Note: the PDK is modified. The flow below ran on ASAP7 with modified .lib files, in which the cells' delays, pin capacitances and power were randomly rescaled. The results are therefore not those of the original ASAP7. The other PDK files (.lef, .gds, wire RC) are unchanged.

### src/rtl/word_assembler_pkg.sv
// Shared types and constants for the byte-to-18-bit word assembler.
package word_assembler_pkg;

  localparam int unsigned WORD_W = 18;
  localparam int unsigned BYTE_W = 8;
  localparam int unsigned PAD_W  = 6;
  localparam int unsigned CNT_W  = 16;
  localparam int unsigned LO_W   = 2 * BYTE_W;
  localparam int unsigned TOP_W  = WORD_W - LO_W;

  typedef enum logic [1:0] {
    PH0 = 2'd0,
    PH1 = 2'd1,
    PH2 = 2'd2
  } phase_e;

  // Top bits of the third byte supply the word MSBs; the remaining bits are padding.
  function automatic logic [WORD_W-1:0] pack_word(input logic [BYTE_W-1:0] b2,
                                                  input logic [LO_W-1:0]   lo);
    return {b2[BYTE_W-1 -: TOP_W], lo};
  endfunction

endpackage

### src/rtl/word_assembler_if.sv
// Byte-in / word-out handshake bundle for word_assembler.
interface word_assembler_if;
  import word_assembler_pkg::*;

  logic [BYTE_W-1:0] byte_in;
  logic              byte_valid;
  logic              byte_ready;
  logic              sync_clr;
  logic [WORD_W-1:0] word_out;
  logic              word_valid;
  logic              word_ready;
  logic [CNT_W-1:0]  word_count;
  logic              pad_err;

  modport master (
    output byte_in, byte_valid, sync_clr, word_ready,
    input  byte_ready, word_out, word_valid, word_count, pad_err
  );

  modport slave (
    input  byte_in, byte_valid, sync_clr, word_ready,
    output byte_ready, word_out, word_valid, word_count, pad_err
  );

endinterface

### src/rtl/word_assembler_fifo.sv
// word_fifo: small synchronous FIFO for assembled words; DEPTH must be a power of two.
module word_fifo #(
  parameter int unsigned WIDTH = 18,
  parameter int unsigned DEPTH = 2
) (
  input  logic             clk,
  input  logic             rst,
  input  logic             push_i,
  input  logic [WIDTH-1:0] data_i,
  input  logic             pop_i,
  output logic [WIDTH-1:0] data_o,
  output logic             full_o,
  output logic             empty_o
);

  localparam int unsigned AW = (DEPTH > 1) ? $clog2(DEPTH) : 1;
  localparam logic [AW-1:0] PTR_ONE  = AW'(1);
  localparam logic [AW:0]   CNT_ONE  = (AW + 1)'(1);
  localparam logic [AW:0]   CNT_FULL = (AW + 1)'(DEPTH);

  logic [WIDTH-1:0] mem_q [DEPTH];
  logic [AW-1:0]    wr_ptr_q, rd_ptr_q;
  logic [AW:0]      count_q;
  logic             do_push, do_pop;

  assign full_o  = (count_q == CNT_FULL);
  assign empty_o = (count_q == '0);
  assign do_pop  = pop_i && !empty_o;
  // A push into a full buffer is legal only when a pop frees the head slot on the same edge.
  assign do_push = push_i && (!full_o || do_pop);
  assign data_o  = empty_o ? '0 : mem_q[rd_ptr_q];

  always_ff @(posedge clk or posedge rst) begin
    if (rst) begin
      for (int unsigned i = 0; i < DEPTH; i++) mem_q[i] <= '0;
      wr_ptr_q <= '0;
      rd_ptr_q <= '0;
      count_q  <= '0;
    end else begin
      if (do_push) begin
        mem_q[wr_ptr_q] <= data_i;
        wr_ptr_q        <= wr_ptr_q + PTR_ONE;
      end
      if (do_pop) rd_ptr_q <= rd_ptr_q + PTR_ONE;
      case ({do_push, do_pop})
        2'b10:   count_q <= count_q + CNT_ONE;
        2'b01:   count_q <= count_q - CNT_ONE;
        default: count_q <= count_q;
      endcase
    end
  end

endmodule

### src/rtl/word_assembler.sv
// Packs three bytes into an 18-bit word and buffers words in a FIFO.
// Define WORD_ASSEMBLER_PAD_CHECK_EN to flag non-zero padding bits via sticky pad_err.
module word_assembler
  import word_assembler_pkg::*;
#(
  parameter int unsigned FIFO_DEPTH = 2
) (
  input  logic             clk,
  input  logic             rst,
  word_assembler_if.slave  bus
);

  phase_e            state_q, state_d;
  logic [LO_W-1:0]   part_q, part_d;
  logic [CNT_W-1:0]  word_count_q, word_count_d;
  logic              byte_ready;
  logic              accept, push, pop;
  logic              fifo_full, fifo_empty;
  logic [WORD_W-1:0] fifo_head;

  assign accept = bus.byte_valid && byte_ready;
  // sync_clr wins over a coincident accept, so the PH2 byte is dropped rather than pushed.
  assign push   = accept && !bus.sync_clr && (state_q == PH2);
  assign pop    = bus.word_ready && !fifo_empty;

  always_ff @(posedge clk or posedge rst) begin
    if (rst) state_q <= PH0;
    else     state_q <= state_d;
  end

  always_comb begin
    state_d = state_q;
    if (bus.sync_clr) begin
      state_d = PH0;
    end else if (accept) begin
      case (state_q)
        PH0:     state_d = PH1;
        PH1:     state_d = PH2;
        PH2:     state_d = PH0;
        default: state_d = PH0;
      endcase
    end
  end

  always_comb begin
    byte_ready = 1'b1;
    if (state_q == PH2) byte_ready = !fifo_full || bus.word_ready;
  end

  always_comb begin
    part_d = part_q;
    if (bus.sync_clr) begin
      part_d = '0;
    end else if (accept) begin
      case (state_q)
        PH0:     part_d[BYTE_W-1:0]      = bus.byte_in;
        PH1:     part_d[LO_W-1:BYTE_W]   = bus.byte_in;
        default: part_d                  = '0;
      endcase
    end
  end

  always_ff @(posedge clk or posedge rst) begin
    if (rst) part_q <= '0;
    else     part_q <= part_d;
  end

  assign word_count_d = word_count_q + CNT_W'(1);

  always_ff @(posedge clk or posedge rst) begin
    if (rst)       word_count_q <= '0;
    else if (push) word_count_q <= word_count_d;
  end

  word_fifo #(
    .WIDTH (WORD_W),
    .DEPTH (FIFO_DEPTH)
  ) u_fifo (
    .clk     (clk),
    .rst     (rst),
    .push_i  (push),
    .data_i  (pack_word(bus.byte_in, part_q)),
    .pop_i   (pop),
    .data_o  (fifo_head),
    .full_o  (fifo_full),
    .empty_o (fifo_empty)
  );

`ifdef WORD_ASSEMBLER_PAD_CHECK_EN
  logic pad_err_q;

  always_ff @(posedge clk or posedge rst) begin
    if (rst)                                      pad_err_q <= 1'b0;
    else if (push && (bus.byte_in[PAD_W-1:0] != '0)) pad_err_q <= 1'b1;
  end

  assign bus.pad_err = pad_err_q;
`else
  assign bus.pad_err = 1'b0;
`endif

  assign bus.byte_ready = byte_ready;
  assign bus.word_out   = fifo_head;
  assign bus.word_valid = !fifo_empty;
  assign bus.word_count = word_count_q;

endmodule

### src/flat_wrapper.sv
// flat-port wrapper written by rule: the top's interface ports become plain ports
module word_assembler_flat import word_assembler_pkg::*;
#(
  parameter int unsigned FIFO_DEPTH = 2
)
  (clk, rst, bus_byte_in, bus_byte_valid, bus_sync_clr, bus_word_ready, bus_byte_ready, bus_word_out, bus_word_valid, bus_word_count, bus_pad_err);
  word_assembler_if bus_i ();
  input  logic clk;
  input  logic rst;
  input wire logic [$bits(bus_i.byte_in)-1:0] bus_byte_in;
  input wire logic [$bits(bus_i.byte_valid)-1:0] bus_byte_valid;
  input wire logic [$bits(bus_i.sync_clr)-1:0] bus_sync_clr;
  input wire logic [$bits(bus_i.word_ready)-1:0] bus_word_ready;
  output wire logic [$bits(bus_i.byte_ready)-1:0] bus_byte_ready;
  output wire logic [$bits(bus_i.word_out)-1:0] bus_word_out;
  output wire logic [$bits(bus_i.word_valid)-1:0] bus_word_valid;
  output wire logic [$bits(bus_i.word_count)-1:0] bus_word_count;
  output wire logic [$bits(bus_i.pad_err)-1:0] bus_pad_err;
  assign bus_i.byte_in = bus_byte_in;
  assign bus_i.byte_valid = bus_byte_valid;
  assign bus_i.sync_clr = bus_sync_clr;
  assign bus_i.word_ready = bus_word_ready;
  assign bus_byte_ready = bus_i.byte_ready;
  assign bus_word_out = bus_i.word_out;
  assign bus_word_valid = bus_i.word_valid;
  assign bus_word_count = bus_i.word_count;
  assign bus_pad_err = bus_i.pad_err;
  word_assembler #(.FIFO_DEPTH(FIFO_DEPTH)) u_core (.clk(clk), .rst(rst), .bus(bus_i));
endmodule
### config.mk
export PLATFORM = asap7
export DESIGN_NAME = word_assembler_flat
export DESIGN_NICKNAME = d
export VERILOG_FILES = /design/src/rtl/word_assembler_pkg.sv /design/src/rtl/word_assembler_if.sv /design/src/rtl/word_assembler_fifo.sv /design/src/rtl/word_assembler.sv /design/src/flat_wrapper.sv
export SDC_FILE = /design/constraint.sdc
export NUM_CORES = 1
export LEC_CHECK = 0
export BC_NLDM_LIB_FILES = /design/modified/asap7sc7p5t_AO_RVT_FF_nldm_211120.lib /design/modified/asap7sc7p5t_INVBUF_RVT_FF_nldm_220122.lib /design/modified/asap7sc7p5t_OA_RVT_FF_nldm_211120.lib /design/modified/asap7sc7p5t_SIMPLE_RVT_FF_nldm_211120.lib /design/modified/asap7sc7p5t_SEQ_RVT_FF_nldm_220123.lib
export BUFFER_PORTS_ARGS = -buffer_cell BUFx2_ASAP7_75t_R
export CAP_MARGIN = 10
export CORE_MARGIN = 2
export CORE_UTILIZATION = 30
export CORNER = BC
export CTS_CLUSTER_DIAMETER = 50
export DETAILED_ROUTE_END_ITERATION = 8
export PLACE_DENSITY = 0.48
export SYNTH_ARGS = -nofsm -noshare
export SYNTH_HDL_FRONTEND = slang
export SYNTH_HIERARCHICAL = 1
export SYNTH_MINIMUM_KEEP_SIZE = 0
export SYNTH_SLANG_ARGS = --single-unit
export TNS_END_PERCENT = 5
### constraint.sdc
# times in ps, capacitances in fF
create_clock -name clk -period 390 [get_ports clk]
set_clock_uncertainty 5 [all_clocks]
set_input_delay 58.5 -clock clk [delete_from_list [all_inputs] [get_ports clk]]
set_output_delay 58.5 -clock clk [all_outputs]
set_load 2 [all_outputs]
### asap7_excerpts/config.mk
# From asap7/config.mk (excerpt)
# A value set with ?= is a default, which the design's own settings replace.
export DONT_USE_CELLS          = *x1p*_ASAP7* *xp*_ASAP7*
export DONT_USE_CELLS          += SDF* ICG*
export IO_PLACER_H             ?= M4
export IO_PLACER_V             ?= M5
export PLACE_DENSITY ?= 0.60
export MIN_ROUTING_LAYER       ?= M2
export MIN_CLK_ROUTING_LAYER   ?= M4
export MAX_ROUTING_LAYER       ?= M7
### asap7_excerpts/tech.lef
# From asap7/lef/asap7_tech_1x_201209.lef (excerpt)
LAYER M1
  TYPE ROUTING ;
  DIRECTION VERTICAL ;
  PITCH 0.036 ;
  WIDTH 0.018 ;
END M1
LAYER M2
  TYPE ROUTING ;
  DIRECTION HORIZONTAL ;
  WIDTH 0.018 ;
  PITCH 0.045 0.036 ;
END M2
LAYER M3
  TYPE ROUTING ;
  DIRECTION VERTICAL ;
  PITCH 0.036 ;
  WIDTH 0.018 ;
END M3
LAYER M4
  TYPE ROUTING ;
  DIRECTION HORIZONTAL ;
  PITCH 0.048 ;
  WIDTH 0.024 ;
END M4
LAYER M5
  TYPE ROUTING ;
  DIRECTION VERTICAL ;
  PITCH 0.048 ;
  WIDTH 0.024 ;
END M5
LAYER M6
  TYPE ROUTING ;
  DIRECTION HORIZONTAL ;
  PITCH 0.064 ;
  WIDTH 0.032 ;
END M6
LAYER M7
  TYPE ROUTING ;
  DIRECTION VERTICAL ;
  PITCH 0.064 ;
  WIDTH 0.032 ;
  TYPE ROUTING ;
  DIRECTION VERTICAL ;
END M7
# From asap7/lef/asap7sc7p5t_28_R_1x_220121a.lef (excerpt)
SITE asap7sc7p5t
  CLASS CORE ;
  SIZE 0.054 BY 0.270 ;
END asap7sc7p5t
### asap7_excerpts/setRC.tcl
# From asap7/setRC.tcl (excerpt)
# kohm/um and fF/um, for estimates until the routed wires are extracted.
set_layer_rc -layer M2 -resistance 4.62311E-02 -capacitance 1.84542E-01
set_layer_rc -layer M3 -resistance 3.63251E-02 -capacitance 1.53955E-01
set_layer_rc -layer M4 -resistance 2.03083E-02 -capacitance 1.89434E-01
set_layer_rc -layer M5 -resistance 1.93005E-02 -capacitance 1.71593E-01
set_layer_rc -layer M6 -resistance 1.18619E-02 -capacitance 1.76146E-01
set_layer_rc -layer M7 -resistance 1.25311E-02 -capacitance 1.47030E-01
set_wire_rc -signal -resistance 3.23151E-02 -capacitance 1.73323E-01
set_wire_rc -clock -resistance 5.13971E-02 -capacitance 1.44549E-01
### asap7_excerpts/modified/cells.lib
/* modified .lib: these are not the original PDK's values */
/* An excerpt, not the whole library; the values are the modified ones that the flow read. Cells:
   for some kinds of gate, the type with the most instances after synthesis (run 1). Some cells of
   the worst setup path after synthesis (run 1) are included. Some of that path's arcs have their
   delay table, with only the index points near the path's slews and loads. Where several tables fit
   an arc's edges, the slowest sets its delay; tables that set no delay on this path are left out.
   The other tables are samples, cut to their first index points. All files have the units and
   conditions of the first. Everything else is left out. */
/* /design/modified/asap7sc7p5t_AO_RVT_FF_nldm_211120.lib (modified) */
library (asap7sc7p5t_AO_RVT_FF_nldm_211120) {
  delay_model : table_lookup;
  capacitive_load_unit (1,ff);
  leakage_power_unit : "1pW";
  time_unit : "1ps";
  voltage_unit : "1V";
  input_threshold_pct_fall : 50;
  input_threshold_pct_rise : 50;
  nom_voltage : 0.77;
  output_threshold_pct_fall : 50;
  output_threshold_pct_rise : 50;
  slew_lower_threshold_pct_fall : 10;
  slew_lower_threshold_pct_rise : 10;
  slew_upper_threshold_pct_fall : 90;
  slew_upper_threshold_pct_rise : 90;
  lu_table_template (delay_template_7x7_x1) {
    variable_1 : input_net_transition;
    variable_2 : total_output_net_capacitance;
  }
  cell (AOI22x1_ASAP7_75t_R) {
    area : 0.1458;
    leakage_power () {
      value : 68.7137;
    }
    pin (Y) {
      direction : output;
      function : "(!A1 * !B1) + (!A1 * !B2) + (!A2 * !B1) + (!A2 * !B2)";
      max_capacitance : 46.08;
      timing () {
        related_pin : "A1";
        timing_sense : negative_unate;
        timing_type : combinational;
        cell_rise (delay_template_7x7_x1) {
          index_1 ("5, 10, 20");
          index_2 ("0.72, 1.44");
          values ( \
            "12.1532, 14.7336", \
            "14.2328, 16.8006", \
            "18.0065, 21.0014" \
          );
        }
      }
    }
    pin (A1) {
      direction : input;
      capacitance : 1.05504;
    }
    pin (A2) {
      direction : input;
      capacitance : 1.17476;
    }
    pin (B1) {
      direction : input;
      capacitance : 0.970807;
    }
    pin (B2) {
      direction : input;
      capacitance : 1.09873;
    }
  }
}
/* /design/modified/asap7sc7p5t_INVBUF_RVT_FF_nldm_220122.lib (modified) */
library (asap7sc7p5t_INVBUF_RVT_FF_nldm_211120) {
  lu_table_template (delay_template_7x7_x1) {
    variable_1 : input_net_transition;
    variable_2 : total_output_net_capacitance;
  }
  power_lut_template (power_template_7x7_x1) {
    variable_1 : input_transition_time;
    variable_2 : total_output_net_capacitance;
  }
  cell (BUFx12f_ASAP7_75t_R) {
    area : 0.26244;
    pin (Y) {
      direction : output;
      function : "A";
      max_capacitance : 368.64;
      timing () {
        related_pin : "A";
        timing_sense : positive_unate;
        timing_type : combinational;
        cell_rise (delay_template_7x7_x1) {
          index_1 ("5, 10, 20");
          index_2 ("5.76, 11.52, 23.04, 46.08");
          values ( \
            "14.0057, 16.2184, 20.0441, 27.0047", \
            "15.8152, 18.023, 21.8454, 28.8129", \
            "18.7762, 21.0095, 24.848, 31.831" \
          );
        }
      }
    }
    pin (A) {
      direction : input;
      capacitance : 2.39361;
    }
  }
  cell (BUFx2_ASAP7_75t_R) {
    area : 0.0729;
    leakage_power () {
      value : 48.708;
    }
    pin (Y) {
      direction : output;
      function : "A";
      max_capacitance : 92.16;
    }
    pin (A) {
      direction : input;
      capacitance : 0.530879;
    }
  }
  cell (INVx1_ASAP7_75t_R) {
    area : 0.04374;
    leakage_power () {
      value : 27.3976;
    }
    pin (Y) {
      direction : output;
      function : "!A";
      max_capacitance : 46.08;
      internal_power () {
        related_pin : "A";
        rise_power (power_template_7x7_x1) {
          index_1 ("5, 10, 20");
          index_2 ("0.72, 1.44");
          values ( \
            "0.187337, 0.19294", \
            "0.180373, 0.183745", \
            "0.182806, 0.184123" \
          );
        }
      }
    }
    pin (A) {
      direction : input;
      capacitance : 0.806785;
    }
  }
  cell (INVx5_ASAP7_75t_R) {
    area : 0.10206;
    pin (Y) {
      direction : output;
      function : "!A";
      max_capacitance : 184.32;
      timing () {
        related_pin : "A";
        timing_sense : negative_unate;
        timing_type : combinational;
        cell_rise (delay_template_7x7_x1) {
          index_1 ("10, 20");
          index_2 ("2.88, 5.76");
          values ( \
            "8.80624, 11.7115", \
            "11.4899, 15.3557" \
          );
        }
      }
    }
    pin (A) {
      direction : input;
      capacitance : 3.80954;
    }
  }
}
/* /design/modified/asap7sc7p5t_OA_RVT_FF_nldm_211120.lib (modified) */
library (asap7sc7p5t_OA_RVT_FF_nldm_211120) {
  lu_table_template (delay_template_7x7_x1) {
    variable_1 : input_net_transition;
    variable_2 : total_output_net_capacitance;
  }
  power_lut_template (power_template_7x7_x1) {
    variable_1 : input_transition_time;
    variable_2 : total_output_net_capacitance;
  }
  cell (OA211x2_ASAP7_75t_R) {
    area : 0.11664;
    leakage_power () {
      value : 113.166;
    }
    pin (Y) {
      direction : output;
      function : "(A1 * B * C) + (A2 * B * C)";
      max_capacitance : 92.16;
      internal_power () {
        related_pin : "C";
        when : "(!A1 * A2 * B)";
        rise_power (power_template_7x7_x1) {
          index_1 ("5, 10");
          index_2 ("1.44, 2.88");
          values ( \
            "0.370063, 0.379737", \
            "0.366631, 0.375978" \
          );
        }
      }
    }
    pin (A1) {
      direction : input;
      capacitance : 0.568224;
    }
    pin (A2) {
      direction : input;
      capacitance : 0.59894;
    }
    pin (B) {
      direction : input;
      capacitance : 0.458868;
    }
    pin (C) {
      direction : input;
      capacitance : 0.469624;
    }
  }
  cell (OA22x2_ASAP7_75t_R) {
    area : 0.1458;
    pin (Y) {
      direction : output;
      function : "(A1 * B1) + (A1 * B2) + (A2 * B1) + (A2 * B2)";
      max_capacitance : 92.16;
      timing () {
        related_pin : "A1";
        timing_sense : positive_unate;
        timing_type : combinational;
        when : "(!A2 * B1 * !B2)";
        cell_rise (delay_template_7x7_x1) {
          index_1 ("10, 20");
          index_2 ("1.44, 2.88");
          values ( \
            "26.2485, 29.9586", \
            "30.6787, 34.343" \
          );
        }
      }
    }
    pin (A1) {
      direction : input;
      capacitance : 0.641355;
    }
    pin (A2) {
      direction : input;
      capacitance : 0.682071;
    }
    pin (B1) {
      direction : input;
      capacitance : 0.591363;
    }
    pin (B2) {
      direction : input;
      capacitance : 0.649116;
    }
  }
}
/* /design/modified/asap7sc7p5t_SIMPLE_RVT_FF_nldm_211120.lib (modified) */
library (asap7sc7p5t_SIMPLE_RVT_FF_nldm_250407) {
  lu_table_template (delay_template_7x7) {
    variable_1 : input_net_transition;
    variable_2 : total_output_net_capacitance;
  }
  cell (AND2x2_ASAP7_75t_R) {
    area : 0.08748;
    pin (Y) {
      direction : output;
      function : "(A * B)";
      max_capacitance : 92.16;
      timing () {
        related_pin : "B";
        timing_sense : positive_unate;
        timing_type : combinational;
        cell_rise (delay_template_7x7) {
          index_1 ("20, 40, 80");
          index_2 ("1.44, 2.88");
          values ( \
            "20.5414, 23.2905", \
            "24.42, 27.2247", \
            "29.4657, 32.3217" \
          );
        }
      }
    }
    pin (A) {
      direction : input;
      capacitance : 0.684288;
    }
    pin (B) {
      direction : input;
      capacitance : 0.698183;
    }
  }
  cell (AND3x1_ASAP7_75t_R) {
    area : 0.08748;
    cell_leakage_power : 55.4548;
    leakage_power () {
      value : 55.4548;
    }
    pin (Y) {
      direction : output;
      function : "(A * B * C)";
      max_capacitance : 46.08;
    }
    pin (A) {
      direction : input;
      capacitance : 0.79052;
    }
    pin (B) {
      direction : input;
      capacitance : 0.741061;
    }
    pin (C) {
      direction : input;
      capacitance : 0.780955;
    }
  }
  cell (NAND2x1_ASAP7_75t_R) {
    area : 0.08748;
    cell_leakage_power : 64.2601;
    leakage_power () {
      value : 64.2601;
    }
    pin (Y) {
      direction : output;
      function : "(!A) + (!B)";
      max_capacitance : 46.08;
      timing () {
        related_pin : "A";
        timing_sense : negative_unate;
        timing_type : combinational;
        cell_rise (delay_template_7x7) {
          index_1 ("20, 40");
          index_2 ("1.44, 2.88");
          values ( \
            "20.8611, 26.6449", \
            "27.7931, 35.3292" \
          );
        }
      }
    }
    pin (A) {
      direction : input;
      capacitance : 0.927923;
    }
    pin (B) {
      direction : input;
      capacitance : 0.929273;
    }
  }
  cell (NOR2x1_ASAP7_75t_R) {
    area : 0.08748;
    cell_leakage_power : 33.0285;
    leakage_power () {
      value : 33.0285;
    }
    pin (Y) {
      direction : output;
      function : "(!A * !B)";
      max_capacitance : 46.08;
      timing () {
        related_pin : "A";
        timing_sense : negative_unate;
        timing_type : combinational;
        cell_rise (delay_template_7x7) {
          index_1 ("5, 10");
          index_2 ("0.72, 1.44, 2.88");
          values ( \
            "7.00172, 8.95111, 12.7639", \
            "8.25938, 10.271, 14.1028" \
          );
        }
      }
    }
    pin (A) {
      direction : input;
      capacitance : 1.27464;
    }
    pin (B) {
      direction : input;
      capacitance : 1.2919;
    }
  }
  cell (OR2x2_ASAP7_75t_R) {
    area : 0.08748;
    pin (Y) {
      direction : output;
      function : "(A) + (B)";
      max_capacitance : 92.16;
      timing () {
        related_pin : "A";
        timing_sense : positive_unate;
        timing_type : combinational;
        cell_fall (delay_template_7x7) {
          index_1 ("5, 10, 20");
          index_2 ("2.88, 5.76");
          values ( \
            "31.2868, 38.0032", \
            "33.2284, 39.9537", \
            "36.8952, 43.613" \
          );
        }
      }
    }
    pin (A) {
      direction : input;
      capacitance : 0.476519;
    }
    pin (B) {
      direction : input;
      capacitance : 0.474795;
    }
  }
  cell (OR4x1_ASAP7_75t_R) {
    area : 0.10206;
    cell_leakage_power : 36.8767;
    leakage_power () {
      value : 36.8767;
    }
    pin (Y) {
      direction : output;
      function : "(A) + (B) + (C) + (D)";
      max_capacitance : 46.08;
    }
    pin (A) {
      direction : input;
      capacitance : 0.545252;
    }
    pin (B) {
      direction : input;
      capacitance : 0.509325;
    }
    pin (C) {
      direction : input;
      capacitance : 0.508237;
    }
    pin (D) {
      direction : input;
      capacitance : 0.523268;
    }
  }
  cell (TIEHIx1_ASAP7_75t_R) {
    area : 0.04374;
    cell_leakage_power : 0.536205;
    leakage_power () {
      value : 0.536205;
    }
    pin (H) {
      direction : output;
      function : "1";
    }
  }
  cell (XNOR2x2_ASAP7_75t_R) {
    area : 0.16038;
    cell_leakage_power : 103.425;
    leakage_power () {
      value : 103.425;
    }
    pin (Y) {
      direction : output;
      function : "(A * B) + (!A * !B)";
      max_capacitance : 92.16;
      timing () {
        related_pin : "A";
        timing_sense : non_unate;
        timing_type : combinational;
        cell_rise (delay_template_7x7) {
          index_1 ("5, 10, 20");
          index_2 ("1.44, 2.88, 5.76");
          values ( \
            "27.7853, 30.8236, 36.2785", \
            "29.3335, 32.3791, 37.8285", \
            "32.0433, 35.085, 40.5484" \
          );
        }
      }
    }
    pin (A) {
      direction : input;
      capacitance : 0.876614;
    }
    pin (B) {
      direction : input;
      capacitance : 0.821615;
    }
  }
}
/* /design/modified/asap7sc7p5t_SEQ_RVT_FF_nldm_220123.lib (modified) */
library (asap7sc7p5t_SEQ_RVT_FF_nldm_220123) {
  lu_table_template (delay_template_7x7) {
    variable_1 : input_net_transition;
    variable_2 : total_output_net_capacitance;
  }
  power_lut_template (passive_power_template_7x1) {
    variable_1 : input_transition_time;
  }
  cell (DFFASRHQNx1_ASAP7_75t_R) {
    area : 0.37908;
    leakage_power () {
      value : 112.496;
    }
    pin (QN) {
      direction : output;
      function : "IQN";
      max_capacitance : 46.08;
      timing () {
        related_pin : "CLK";
        timing_sense : non_unate;
        timing_type : rising_edge;
        cell_fall (delay_template_7x7) {
          index_1 ("5, 10");
          index_2 ("2.88, 5.76");
          values ( \
            "55.1728, 66.5401", \
            "56.9875, 68.3514" \
          );
        }
      }
    }
    pin (CLK) {
      direction : input;
      capacitance : 0.503152;
      internal_power () {
        when : "(!D * !RESETN * !SETN * !QN)";
        rise_power (passive_power_template_7x1) {
          index_1 ("5, 10, 20");
          values ( \
            "0.50175, 0.49449, 0.487458" \
          );
        }
      }
    }
    pin (D) {
      direction : input;
      capacitance : 0.623429;
    }
    pin (RESETN) {
      direction : input;
      capacitance : 0.802909;
    }
    pin (SETN) {
      direction : input;
      capacitance : 1.16446;
    }
    ff (IQN,IQNN) {
      clear : "!SETN";
      clocked_on : "CLK";
      next_state : "!D";
      preset : "!RESETN";
    }
  }
}
The following results are with the modified .lib, not the original.
* Yosys cells after proc, flatten, opt, wreduce, memory -nomap -nowiden
Index checks and enable logic that the tools add are counted.
** Word-level totals
- Register bits after elaboration :: 74
- Input port bits :: 13
- Output and inout port bits :: 37
** Cells by class
- $add $sub $neg :: 5
- $lt $le $gt $ge :: 3
- Equality and inequality tests :: 7
- Mux-type cells :: 16
- Bitwise gates (word level) :: 2
- Reduce and logical (&&, ||, !) cells :: 18
** Operators by type and width (number)
- 2-to-1 mux 18 bit :: 5
- bitwise mux 36 bit :: 1
- 2-to-1 mux 16 bit :: 2
- case mux 8 bit (2 select lines) :: 2
- demux 18 bit (select 1 bit) :: 1
- adder 16 x 1 -> 16 bit (second input constant) :: 1
- case mux 2 bit (2 select lines) :: 2
- logical AND 1 bit :: 7
- == test 2 bit (second input constant) :: 3
- == test 2 x 1 -> 1 bit (second input constant) :: 2
- >= comparator 2 bit (second input constant) :: 2
- logical NOT 2 bit :: 2
- 2-to-1 mux 2 bit :: 2
- != test 2 bit (second input constant) :: 2
- NOT 1 -> 2 bit :: 2
- AND reduction 2 bit :: 2
- nonzero test 2 bit :: 2
- logical NOT 1 bit :: 3
- adder 1 bit (second input constant) :: 2
- adder 2 x 1 -> 2 bit (second input constant) :: 1
- logical OR 1 bit :: 2
- < comparator 2 x 1 -> 1 bit (second input constant) :: 1
- subtractor 2 x 1 -> 2 bit (second input constant) :: 1
- 2-to-1 mux 1 bit :: 1

* Longest topological paths before layout
Gate-level depths: netlist (run 1).
- Depth after elaboration :: 10
- Mapped depth :: 13

* Modules after synthesis
Netlist (run 1), hierarchy kept.
** Modules (own cells, without submodules)
- word_fifo :: times used 1, cells an instance 276, area an instance 38.098 µm², sequential area each 15.163 µm²
- word_assembler :: times used 1, cells an instance 148, area an instance 23.357 µm², sequential area each 12.889 µm²

* Worst setup path after synthesis (run 1)
OpenSTA, ideal clock, no wires.
- Path type :: register to register
- Start point :: reg u_core.u_fifo.count_q[1]
- End point :: reg u_core.u_fifo.count_q[0]
- Setup time :: 17.6 ps
- Arrival time :: 327.7 ps
- Slack :: 39.8 ps
- Cell stages (with the launch flop) :: 14
- Buffers on the path :: 4
- Clock period less this slack :: 350.2 ps
- Cells stage by stage :: DFFASRHQNx1 > INVx2 > AND2x2 > INVx1 > OR2x2 > NAND2x1 > INVx1 > BUFx6f > INVx5 > BUFx12f > BUFx12f > BUFx12f > AND3x1 > OA22x2
** On the way
- Cells in the longest elaborated chain, start to end :: 10
** RTL lines
- start, declared :: line word_assembler_fifo.sv:23 : logic [AW:0] count_q;
- start signal, assigned :: line word_assembler_fifo.sv:46 : 2'b10: count_q <= count_q + CNT_ONE;
- start signal, assigned :: line word_assembler_fifo.sv:47 : 2'b01: count_q <= count_q - CNT_ONE;
- start signal, assigned :: line word_assembler_fifo.sv:48 : default: count_q <= count_q;
- == test 2 bit * :: line word_assembler_fifo.sv:26 : assign full_o = (count_q == CNT_FULL);
- via u_core.fifo_full :: line word_assembler.sv:18 : logic fifo_full, fifo_empty;
- logical NOT 1 bit * :: line word_assembler.sv:47 : if (state_q == PH2) byte_ready = !fifo_full || bus.word_ready;
- logical OR 1 bit * :: line word_assembler.sv:47
- 2-to-1 mux 1 bit * :: line word_assembler.sv:47
- logical AND 1 bit * :: line word_assembler.sv:21 : assign accept = bus.byte_valid && byte_ready;
- logical AND 1 bit * (2 in a row) :: line word_assembler.sv:23 : assign push = accept && !bus.sync_clr && (state_q == PH2);
- via u_core.push :: line word_assembler.sv:17 : logic accept, push, pop;
- logical AND 1 bit * :: line word_assembler_fifo.sv:30 : assign do_push = push_i && (!full_o || do_pop);
- == test 2 x 1 -> 1 bit / == test 2 bit (equally long branches) :: line word_assembler_fifo.sv:45 : case ({do_push, do_pop})
- case mux 2 bit (2 select lines) / nonzero test 2 bit (equally long branches)
Mark *: on every way through the listed nets, which the timed path passes. The rest lies on a longest branch.
A chain may end at the register's enable or synchronous reset.

* Worst setup path after layout (run 1)
- Start point :: reg u_core.u_fifo.count_q[1]
- End point :: reg u_core/u_fifo/mem_q[13] in the netlist's numbering
** On the way
- Cells in the longest elaborated chain, start to end :: 8
** RTL lines
- == test 2 bit :: line word_assembler_fifo.sv:26
- via u_core.fifo_full :: line word_assembler.sv:18
- logical NOT 1 bit :: line word_assembler.sv:47
- logical OR 1 bit :: line word_assembler.sv:47
- 2-to-1 mux 1 bit :: line word_assembler.sv:47
- logical AND 1 bit :: line word_assembler.sv:21
- logical AND 1 bit (2 in a row) :: line word_assembler.sv:23
- via u_core.push :: line word_assembler.sv:17
- logical AND 1 bit :: line word_assembler_fifo.sv:30
- end signal, assigned by index :: line word_assembler_fifo.sv:41 : mem_q[wr_ptr_q] <= data_i;
- end, declared :: line word_assembler_fifo.sv:21 : logic [WIDTH-1:0] mem_q [DEPTH];
The timed path passes the listed nets, and every way through them passes these cells.

* Cells and area after synthesis (run 1), for the excerpt's cell types
** Cells by type
- INVx1 :: number 77, area 3.368 µm²
- DFFASRHQNx1 :: number 74, area 28.052 µm²
- OA211x2 :: number 39, area 4.549 µm²
- OR4x1 :: number 24, area 2.449 µm²
- NAND2x1 :: number 22, area 1.925 µm²
- AND3x1 :: number 21, area 1.837 µm²
- AOI22x1 :: number 17, area 2.479 µm²
- BUFx2 :: number 17, area 1.239 µm²
- XNOR2x2 :: number 14, area 2.245 µm²
- AND2x2 :: number 6, area 0.525 µm²
- NOR2x1 :: number 5, area 0.437 µm²
- BUFx12f :: number 3, area 0.787 µm²
- TIEHIx1 :: number 2, area 0.087 µm²
- OA22x2 :: number 1, area 0.146 µm²
- INVx5 :: number 1, area 0.102 µm²
- OR2x2 :: number 1, area 0.087 µm²
- other types (20) :: number 100, area 11.139 µm²
- all cells :: number 424, area 61.455 µm²

* Cell delays on the worst setup path before layout (run 1)
OpenSTA, ideal clock, no wires.
** Start of the path
- Path type :: register to register
- Clock arrival at the launching flip-flop :: 0.0 ps
** Arc by arc
- DFFASRHQNx1 :: pins CLK->QN, transitions rise->fall, input slew 0.0 ps, load capacitance 4.57 fF, cell delay 60.0 ps, output arrival 60.0 ps
- INVx2 :: pins A->Y, transitions fall->rise, input slew 41.1 ps, load capacitance 4.47 fF, cell delay 27.4 ps, output arrival 87.5 ps
- AND2x2 :: pins B->Y, transitions rise->rise, input slew 33.7 ps, load capacitance 0.81 fF, cell delay 22.0 ps, output arrival 109.4 ps
- INVx1 :: pins A->Y, transitions rise->fall, input slew 8.0 ps, load capacitance 0.98 fF, cell delay 9.1 ps, output arrival 118.5 ps
- OR2x2 :: pins A->Y, transitions fall->fall, input slew 10.7 ps, load capacitance 3.58 fF, cell delay 35.1 ps, output arrival 153.6 ps
- NAND2x1 :: pins A->Y, transitions fall->rise, input slew 21.7 ps, load capacitance 2.86 fF, cell delay 27.3 ps, output arrival 180.9 ps
- INVx1 :: pins A->Y, transitions rise->fall, input slew 34.7 ps, load capacitance 1.22 fF, cell delay 16.6 ps, output arrival 197.5 ps
- BUFx6f :: pins A->Y, transitions fall->fall, input slew 20.5 ps, load capacitance 7.79 fF, cell delay 22.8 ps, output arrival 220.3 ps
- INVx5 :: pins A->Y, transitions fall->rise, input slew 12.3 ps, load capacitance 3.40 fF, cell delay 10.0 ps, output arrival 230.3 ps
- BUFx12f :: pins A->Y, transitions rise->rise, input slew 11.5 ps, load capacitance 7.12 fF, cell delay 16.8 ps, output arrival 247.1 ps
- BUFx12f :: pins A->Y, transitions rise->rise, input slew 9.4 ps, load capacitance 12.58 fF, cell delay 18.2 ps, output arrival 265.2 ps
- BUFx12f :: pins A->Y, transitions rise->rise, input slew 13.1 ps, load capacitance 10.96 fF, cell delay 18.7 ps, output arrival 284.0 ps
- AND3x1 :: pins C->Y, transitions rise->rise, input slew 12.1 ps, load capacitance 0.63 fF, cell delay 19.5 ps, output arrival 303.5 ps
- OA22x2 :: pins A1->Y, transitions rise->rise, input slew 10.1 ps, load capacitance 0.62 fF, cell delay 24.2 ps, output arrival 327.7 ps
** At the end point
- Arrival time :: 327.7 ps
- Required time :: 367.4 ps
- Slack :: 39.8 ps

The following results are with the modified .lib, not the original.
==> impl_metrics.ini, run 1 <==
[clock_network]
clkLatencyLatePin_ps = 57
clk_pin_slew_ps = 22
cts.sinks = 74
cts_tree = done
htreeDepth = 3
numCtsBuffers = 9
root_buffer = BUFx4
ctsHoldBuffers = 0
cts_buffer_depth = 2

[route]
post_drt_wl_per_cell_um = 2.176
top_layer = M5
dr_wl_m3_um = 624
wl_m4_um = 136
ant_nets = 0
drt-m2-wl_um = 612
via_per_inst = 6.678
drcViolationCount = 0
drt_first_pass_iters = 4
num_vias = 4314
routed_wl_um = 1406
drtIter0Drc = 119

[cells_and_area]
area_delta_synth_final_pct = 14.97
n_antenna_cell = 0
fin_nets = 550
fin_util_pct = 35.30
drive_above_1_share_pct = 30.44
design_area_um2 = 70.65

[die]
row_count = 52
die_w_um = 18.31
fp.dieH_um = 18.31
start_util_pct = 30.70
io_pins = 50
core_area_um2 = 200.2
dieArea_um2 = 335.3

[run]
max_cap_violations = 0

[power_and_ir_drop]
power_density_nw_per_um2 = 18750
peakVddDrop_mv = 3.889
p_leak_nw = 24.05

[placed_design]
place_area_um2 = 68.76
routabilityCongestion = 0.5397
port_buffers = 48
hpwlAfterDp_um = 971.9

[logic_synthesis]
syn_avg_cell_area_um2 = 0.1449
synth_compound_area_share_pct = 20.59
seq_area_frac_synth_pct = 45.65
synth_comb_area_leader = compound AO/OA/AOI/OAI gates
synthSimpleGateAreaFrac_pct = 17.03
yosysWarnings = 34
synthCells = 424
synth_seq_cells = 74
synth_fa_ha_area_share_pct = 0
synth_area_um2 = 61.46
ys_types = 36
synthXorXnorAreaFrac_pct = 4.508

[grt]
grt_pass1_vias = 3821
grt_max_degree = 57
grt_use_total_pct = 5.050
grt_overflow = 0
grt_pass1_wl_um = 2174

[timing]
tightestPinTransition_ps = 129.2
setup_tns_ps = 0
finalHoldViolations = 0
setup-violations-final = 0
rsz0062_at_grt = no
post-route-min-period_ps = 381.3
fmax_mhz = 2623
relSlewSlack_pct = 59.64
holdWs_ps = 12.94
period_share_pct = 97.77
slew_violations = 0

[worst_hold_path]
holdCritPathClass = input pin to flip-flop

[worst_setup_path]
critPathMaxFanout = 38
critPathCaptureType = flip-flop
start_kind = flip-flop
arrival_ps = 417
crit_required_ps = 426
path_class = flip-flop to flip-flop

[outcome]
outcome = finished, final reports clean
-- area by class of cell --
cell class | instances | area [µm²]
sequential | 74 | 28.05
fill | 996 | 129.5
multi-input combinational | 230 | 25.89
clock buffer | 12 | 1.225
tap | 104 | 3.033
clock inverter | 4 | 0.2916
timing repair buffer | 66 | 5.190
inverter | 81 | 3.689
tie | 75 | 3.281
-- per-stage QoR --
step	std cells	power, mW	worst slack, ps
2_1_floorplan	496	1.026	39.78
3_3_place_gp	626	1.110	2.025
3_5_place_dp	626	1.113	-3.617
4_1_cts	642	1.333	10.70
5_1_grt	646	1.365	3.592
6_report	646	1.325	8.692
-- flip-flops by register name, indices dropped and copies added (netlist names) --
signal / count
u_core/u_fifo/rd_ptr_q: 1
u_core/bus.word_count: 16
u_core/u_fifo/mem_q: 36
u_core/u_fifo/wr_ptr_q: 1
u_core/part_q: 16
u_core/u_fifo/count_q: 2
u_core/state_q: 2
-- logic make-up after synthesis --
group / count (synthesis)
other cells: 3
flops: 74
compound gates: 101
buf+inv: 117
simple gates: 112
xor+xnor: 17
-- per-layer routing --
layer | vias up | track usage, %
M4 | 31 | 2.179
M5 | 0 | 1.474
M1 | 1600 | -
M6 | 0 | 0
M2 | 2467 | 12.38
M3 | 216 | 8.857
M7 | - | 0
-- synthesized netlist by cell type (all sizes together) --
cell       number  area share, %
NOR2            5           0.71
TIEHI           2           0.14
AO31            1           0.38
AO22            8            1.9
AO32            9            1.7
AND4            4           0.66
AND2            6           0.85
TIELO           1          0.071
OR4            27            4.6
DFFASRHQN      74             46
OR3            23            3.3
OAI21          20            3.8
OR2             1           0.14
NAND2          22            3.1
XNOR2          17            4.5
OA31            1           0.36
OA22            1           0.24
AND3           21            3.0
NAND3           1           0.26
OA21            3           0.50
OA211          39            7.4
AO21            2           0.28
AOI22          17            4.0
BUF            36            6.0
INV            81            6.0
OR5             2           0.38
-- critical path: stages (launching register included) --
cell and delay (ps):
DFFASRHQNx1 58, INVx2 24, AND2x2 22, INVx1 10, OR2x2 37, NAND2x1 33
INVx2 38, INVx6 43, OR3x1 39, OA211x2 29
-- timing repair --
item / in CTS / in global routing
cloned: 0 / 0
setup buffers: 0 / 4
gates resized for setup: 1 / 1
endpoints found under the setup margin: 26 / 9
pin swaps: 0 / 0
-- placed cells by master (no fill, tap or decap), types with 3 or more instances in the layout --
master,Yosys,final
BUFx2,17,49
BUFx4,0,9
NOR2x1,5,5
AND2x2,6,6
OR4x2,3,3
XNOR2x2,14,14
OA21x2,3,3
AO32x1,9,9
NAND2x1,22,22
AND4x1,4,4
OR4x1,24,24
DFFASRHQNx1,74,74
AOI22x1,17,17
AND3x1,21,21
OA211x2,39,39
INVx3,1,3
OAI21x1,20,20
OR3x1,22,22
INVx2,2,4
XNOR2x1,3,3
TIEHIx1,2,74
AO22x2,8,8
BUFx3,10,16
INVx1,77,76
-- path summary, 6_finish.rpt --
kind / start / end / slack (ps) / cells after the start
setup / recovery: u_core/u_fifo/count_q[1] / u_core/u_fifo/mem_q[13] / 9 / 9
hold / removal: bus_byte_in[4] / u_core/part_q[4] / 13 / 2
setup reg to reg: u_core/u_fifo/count_q[1] / u_core/u_fifo/mem_q[13] / 9 / 9
hold reg to reg: u_core/u_fifo/mem_q[26] / u_core/u_fifo/mem_q[26] / 42 / 1
max in group asynchronous: rst / u_core/u_fifo/mem_q[13] / 313 / 3
min in group asynchronous: rst / u_core/bus.word_count[12] / 26 / 3
-- power by group --
part / switching (mW) / total (mW) / internal (mW)
combinational: 0.241 / 0.524 / 0.282
sequential: 0.0615 / 0.573 / 0.511
clock: 0.107 / 0.229 / 0.122
total: 0.409 / 1.32 / 0.915
(Power assumes the default switching activity.)
==> inputs of run 2 (changes only) <==
--- a/config.mk
+++ b/config.mk
@@ -8,7 +8,6 @@
 export BC_NLDM_LIB_FILES = /design/modified/asap7sc7p5t_AO_RVT_FF_nldm_211120.lib /design/modified/asap7sc7p5t_INVBUF_RVT_FF_nldm_220122.lib /design/modified/asap7sc7p5t_OA_RVT_FF_nldm_211120.lib /design/modified/asap7sc7p5t_SIMPLE_RVT_FF_nldm_211120.lib /design/modified/asap7sc7p5t_SEQ_RVT_FF_nldm_220123.lib
 export BUFFER_PORTS_ARGS = -buffer_cell BUFx2_ASAP7_75t_R
 export CAP_MARGIN = 10
-export CORE_MARGIN = 2
 export CORE_UTILIZATION = 30
 export CORNER = BC
 export CTS_CLUSTER_DIAMETER = 50
==> constraint.sdc (replaced) <==
# times in ps, capacitances in fF
create_clock -name clk -period 390 [get_ports clk]
set_clock_uncertainty 5 [all_clocks]
set_input_delay 78 -clock clk [delete_from_list [all_inputs] [get_ports clk]]
set_output_delay 78 -clock clk [all_outputs]
set_load 2 [all_outputs]
The following results are with the modified .lib, not the original.
==> run 2 against run 1 <==
First-iteration DRC count is 15% lower. Setup slack better by 8.6 ps. Clock power is 42% higher. Sequential cell count stayed put. Non-clock buffer count is 4 lower. Critical path depth stayed put. Core utilization is 0.15 points higher. Register-to-register slack better by 9 ps.
==> impl_metrics.ini, run 2 (synthesized netlist as in run 1, its figures left out) <==
[route]
drcViolationCount = 0
drtIter0Drc = 101
num_vias = 4271
dr_wl_m3_um = 615
wl_m4_um = 92
drt-m2-wl_um = 611
ant_nets = 0
drt_first_pass_iters = 4
post_drt_wl_per_cell_um = 2.107
routed_wl_um = 1353
via_per_inst = 6.653

[timing]
fmax_mhz = 2683
tightestPinTransition_ps = 118.2
rsz0062_at_grt = no
holdWs_ps = 31.50
setup_ws_ps = 17.26
finalHoldViolations = 0
setup-violations-final = 0
post-route-min-period_ps = 372.7
period_share_pct = 95.57
setup_tns_ps = 0
slew_violations = 0
relSlewSlack_pct = 63.06

[die]
core_area_um2 = 200.2
fp.dieH_um = 16.31
row_count = 52
die_w_um = 16.31
io_pins = 50
dieArea_um2 = 266.1
start_util_pct = 30.70

[worst_setup_path]
critical_path.top_delay_family = simple AND/OR/NAND/NOR gates
start_kind = flip-flop
path_class = flip-flop to flip-flop
crit_cells = 9
cpPeakStageDelay_ps = 58
cp_common_cell = INVx2
critPathMaxFanout = 38
crit_required_ps = 426
crit_slowest_cell = DFFASRHQNx1
reg2reg_depth = 9
crit_buf_inv = 4
arrival_ps = 408
worstPathCellList = INVx2 -> AND2x2 -> INVx1 -> OR2x2 -> NAND2x1 -> INVx2 -> INVx5 -> OR3x1 -> OA211x2
critPathCaptureType = flip-flop

[clock_network]
clk_pin_slew_ps = 22
ctsHoldBuffers = 0
postCtsSetupRepairBufs = 0
numCtsBuffers = 9
cts.sinks = 74
cts_buffer_depth = 2
clkLatencyLatePin_ps = 56
htreeDepth = 3
root_buffer = BUFx4
cts_tree = done

[grt]
grt_max_degree = 52
grt_pass1_wl_um = 2110
grt_overflow = 0
grt_use_total_pct = 6.364
grt_pass1_vias = 3848

[cells_and_area]
design_area_um2 = 70.95
largest-register = u_core/u_fifo/mem_q
area_delta_synth_final_pct = 15.44
largest_register_ffs = 36
final_common_cell = INVx1
final_cell_mix = 76 x INVx1, 74 x DFFASRHQNx1, 74 x TIEHIx1
drive_above_1_share_pct = 29.93
n_antenna_cell = 0
finalNonFillerCells = 642
fin_util_pct = 35.45
fin_nets = 546

[power_and_ir_drop]
p_leak_nw = 24.11
peakVddDrop_mv = 4.907
power_density_nw_per_um2 = 20010
p_total_mw = 1.420

[placed_design]
port_buffers = 48
place_ws_ps = 6.661
routabilityCongestion = 0.5397
place_area_um2 = 68.76
post-place-cells = 626
hpwlAfterDp_um = 927.6

[outcome]
outcome = finished, final reports clean

[run]
max_cap_violations = 0

[worst_hold_path]
holdPathStages = 2
holdCritPathClass = input pin to flip-flop
[run 2: cell types whose count changed in the layout (fill, tap and decap cells not counted)]
| cell | delta |
|---|---|
| BUFx3 | -4 |
| BUFx24 | +2 |
| BUFx4f | -2 |
| INVx3 | -1 |
| INVx4 | +1 |
| INVx5 | +1 |
| INVx6 | -1 |
[run 2: final cells by class]
cell class              count  area, µm²
fillers                  1008      129.2
flip-flops and latches     74      28.05
multi-input cells         230      25.89
repair buffers             62      4.841
inverters                  81      3.674
tie cells                  75      3.281
well taps                 104      3.033
clock buffers              12      1.866
clock inverters             4     0.3062
[run 2: layer usage]
| layer | vias to the layer above | global-route usage [%] | part of all wire (%) |
|---|---|---|---|
| M1 | 1593 | - | - |
| M7 | - | 0 | 0 |
| M2 | 2463 | 15.97 | 45 |
| M6 | 0 | 0 | 0 |
| M5 | 0 | 1.815 | 2.5 |
| M4 | 33 | 1.897 | 6.8 |
| M3 | 182 | 11.59 | 45 |
[run 2: report_power, final]
part / total [mW] / switching, mW / internal [mW]
clock network: 0.326 / 0.113 / 0.213
logic: 0.518 / 0.237 / 0.281
registers: 0.575 / 0.0641 / 0.511
[run 2: worst paths after layout]
path | startpoint | to | slack, ps
hold / removal | bus_byte_in[1] | u_core/part_q[1] | 32
min in group asynchronous | rst | u_core/bus.word_count[15] | 45
setup reg to reg | u_core/u_fifo/count_q[1] | u_core/u_fifo/mem_q[10] | 17
hold reg to reg | u_core/u_fifo/mem_q[29] | u_core/u_fifo/mem_q[29] | 42
setup / recovery | u_core/u_fifo/count_q[1] | u_core/u_fifo/mem_q[10] | 17
max in group asynchronous | rst | u_core/u_fifo/mem_q[10] | 296
[run 2: what timing repair did]
| item | in CTS | in global routing |
|---|---|---|
| resized for setup | 0 | 1 |
| hold endpoints to repair | 0 | 0 |
| setup endpoints to repair | 0 | 15 |
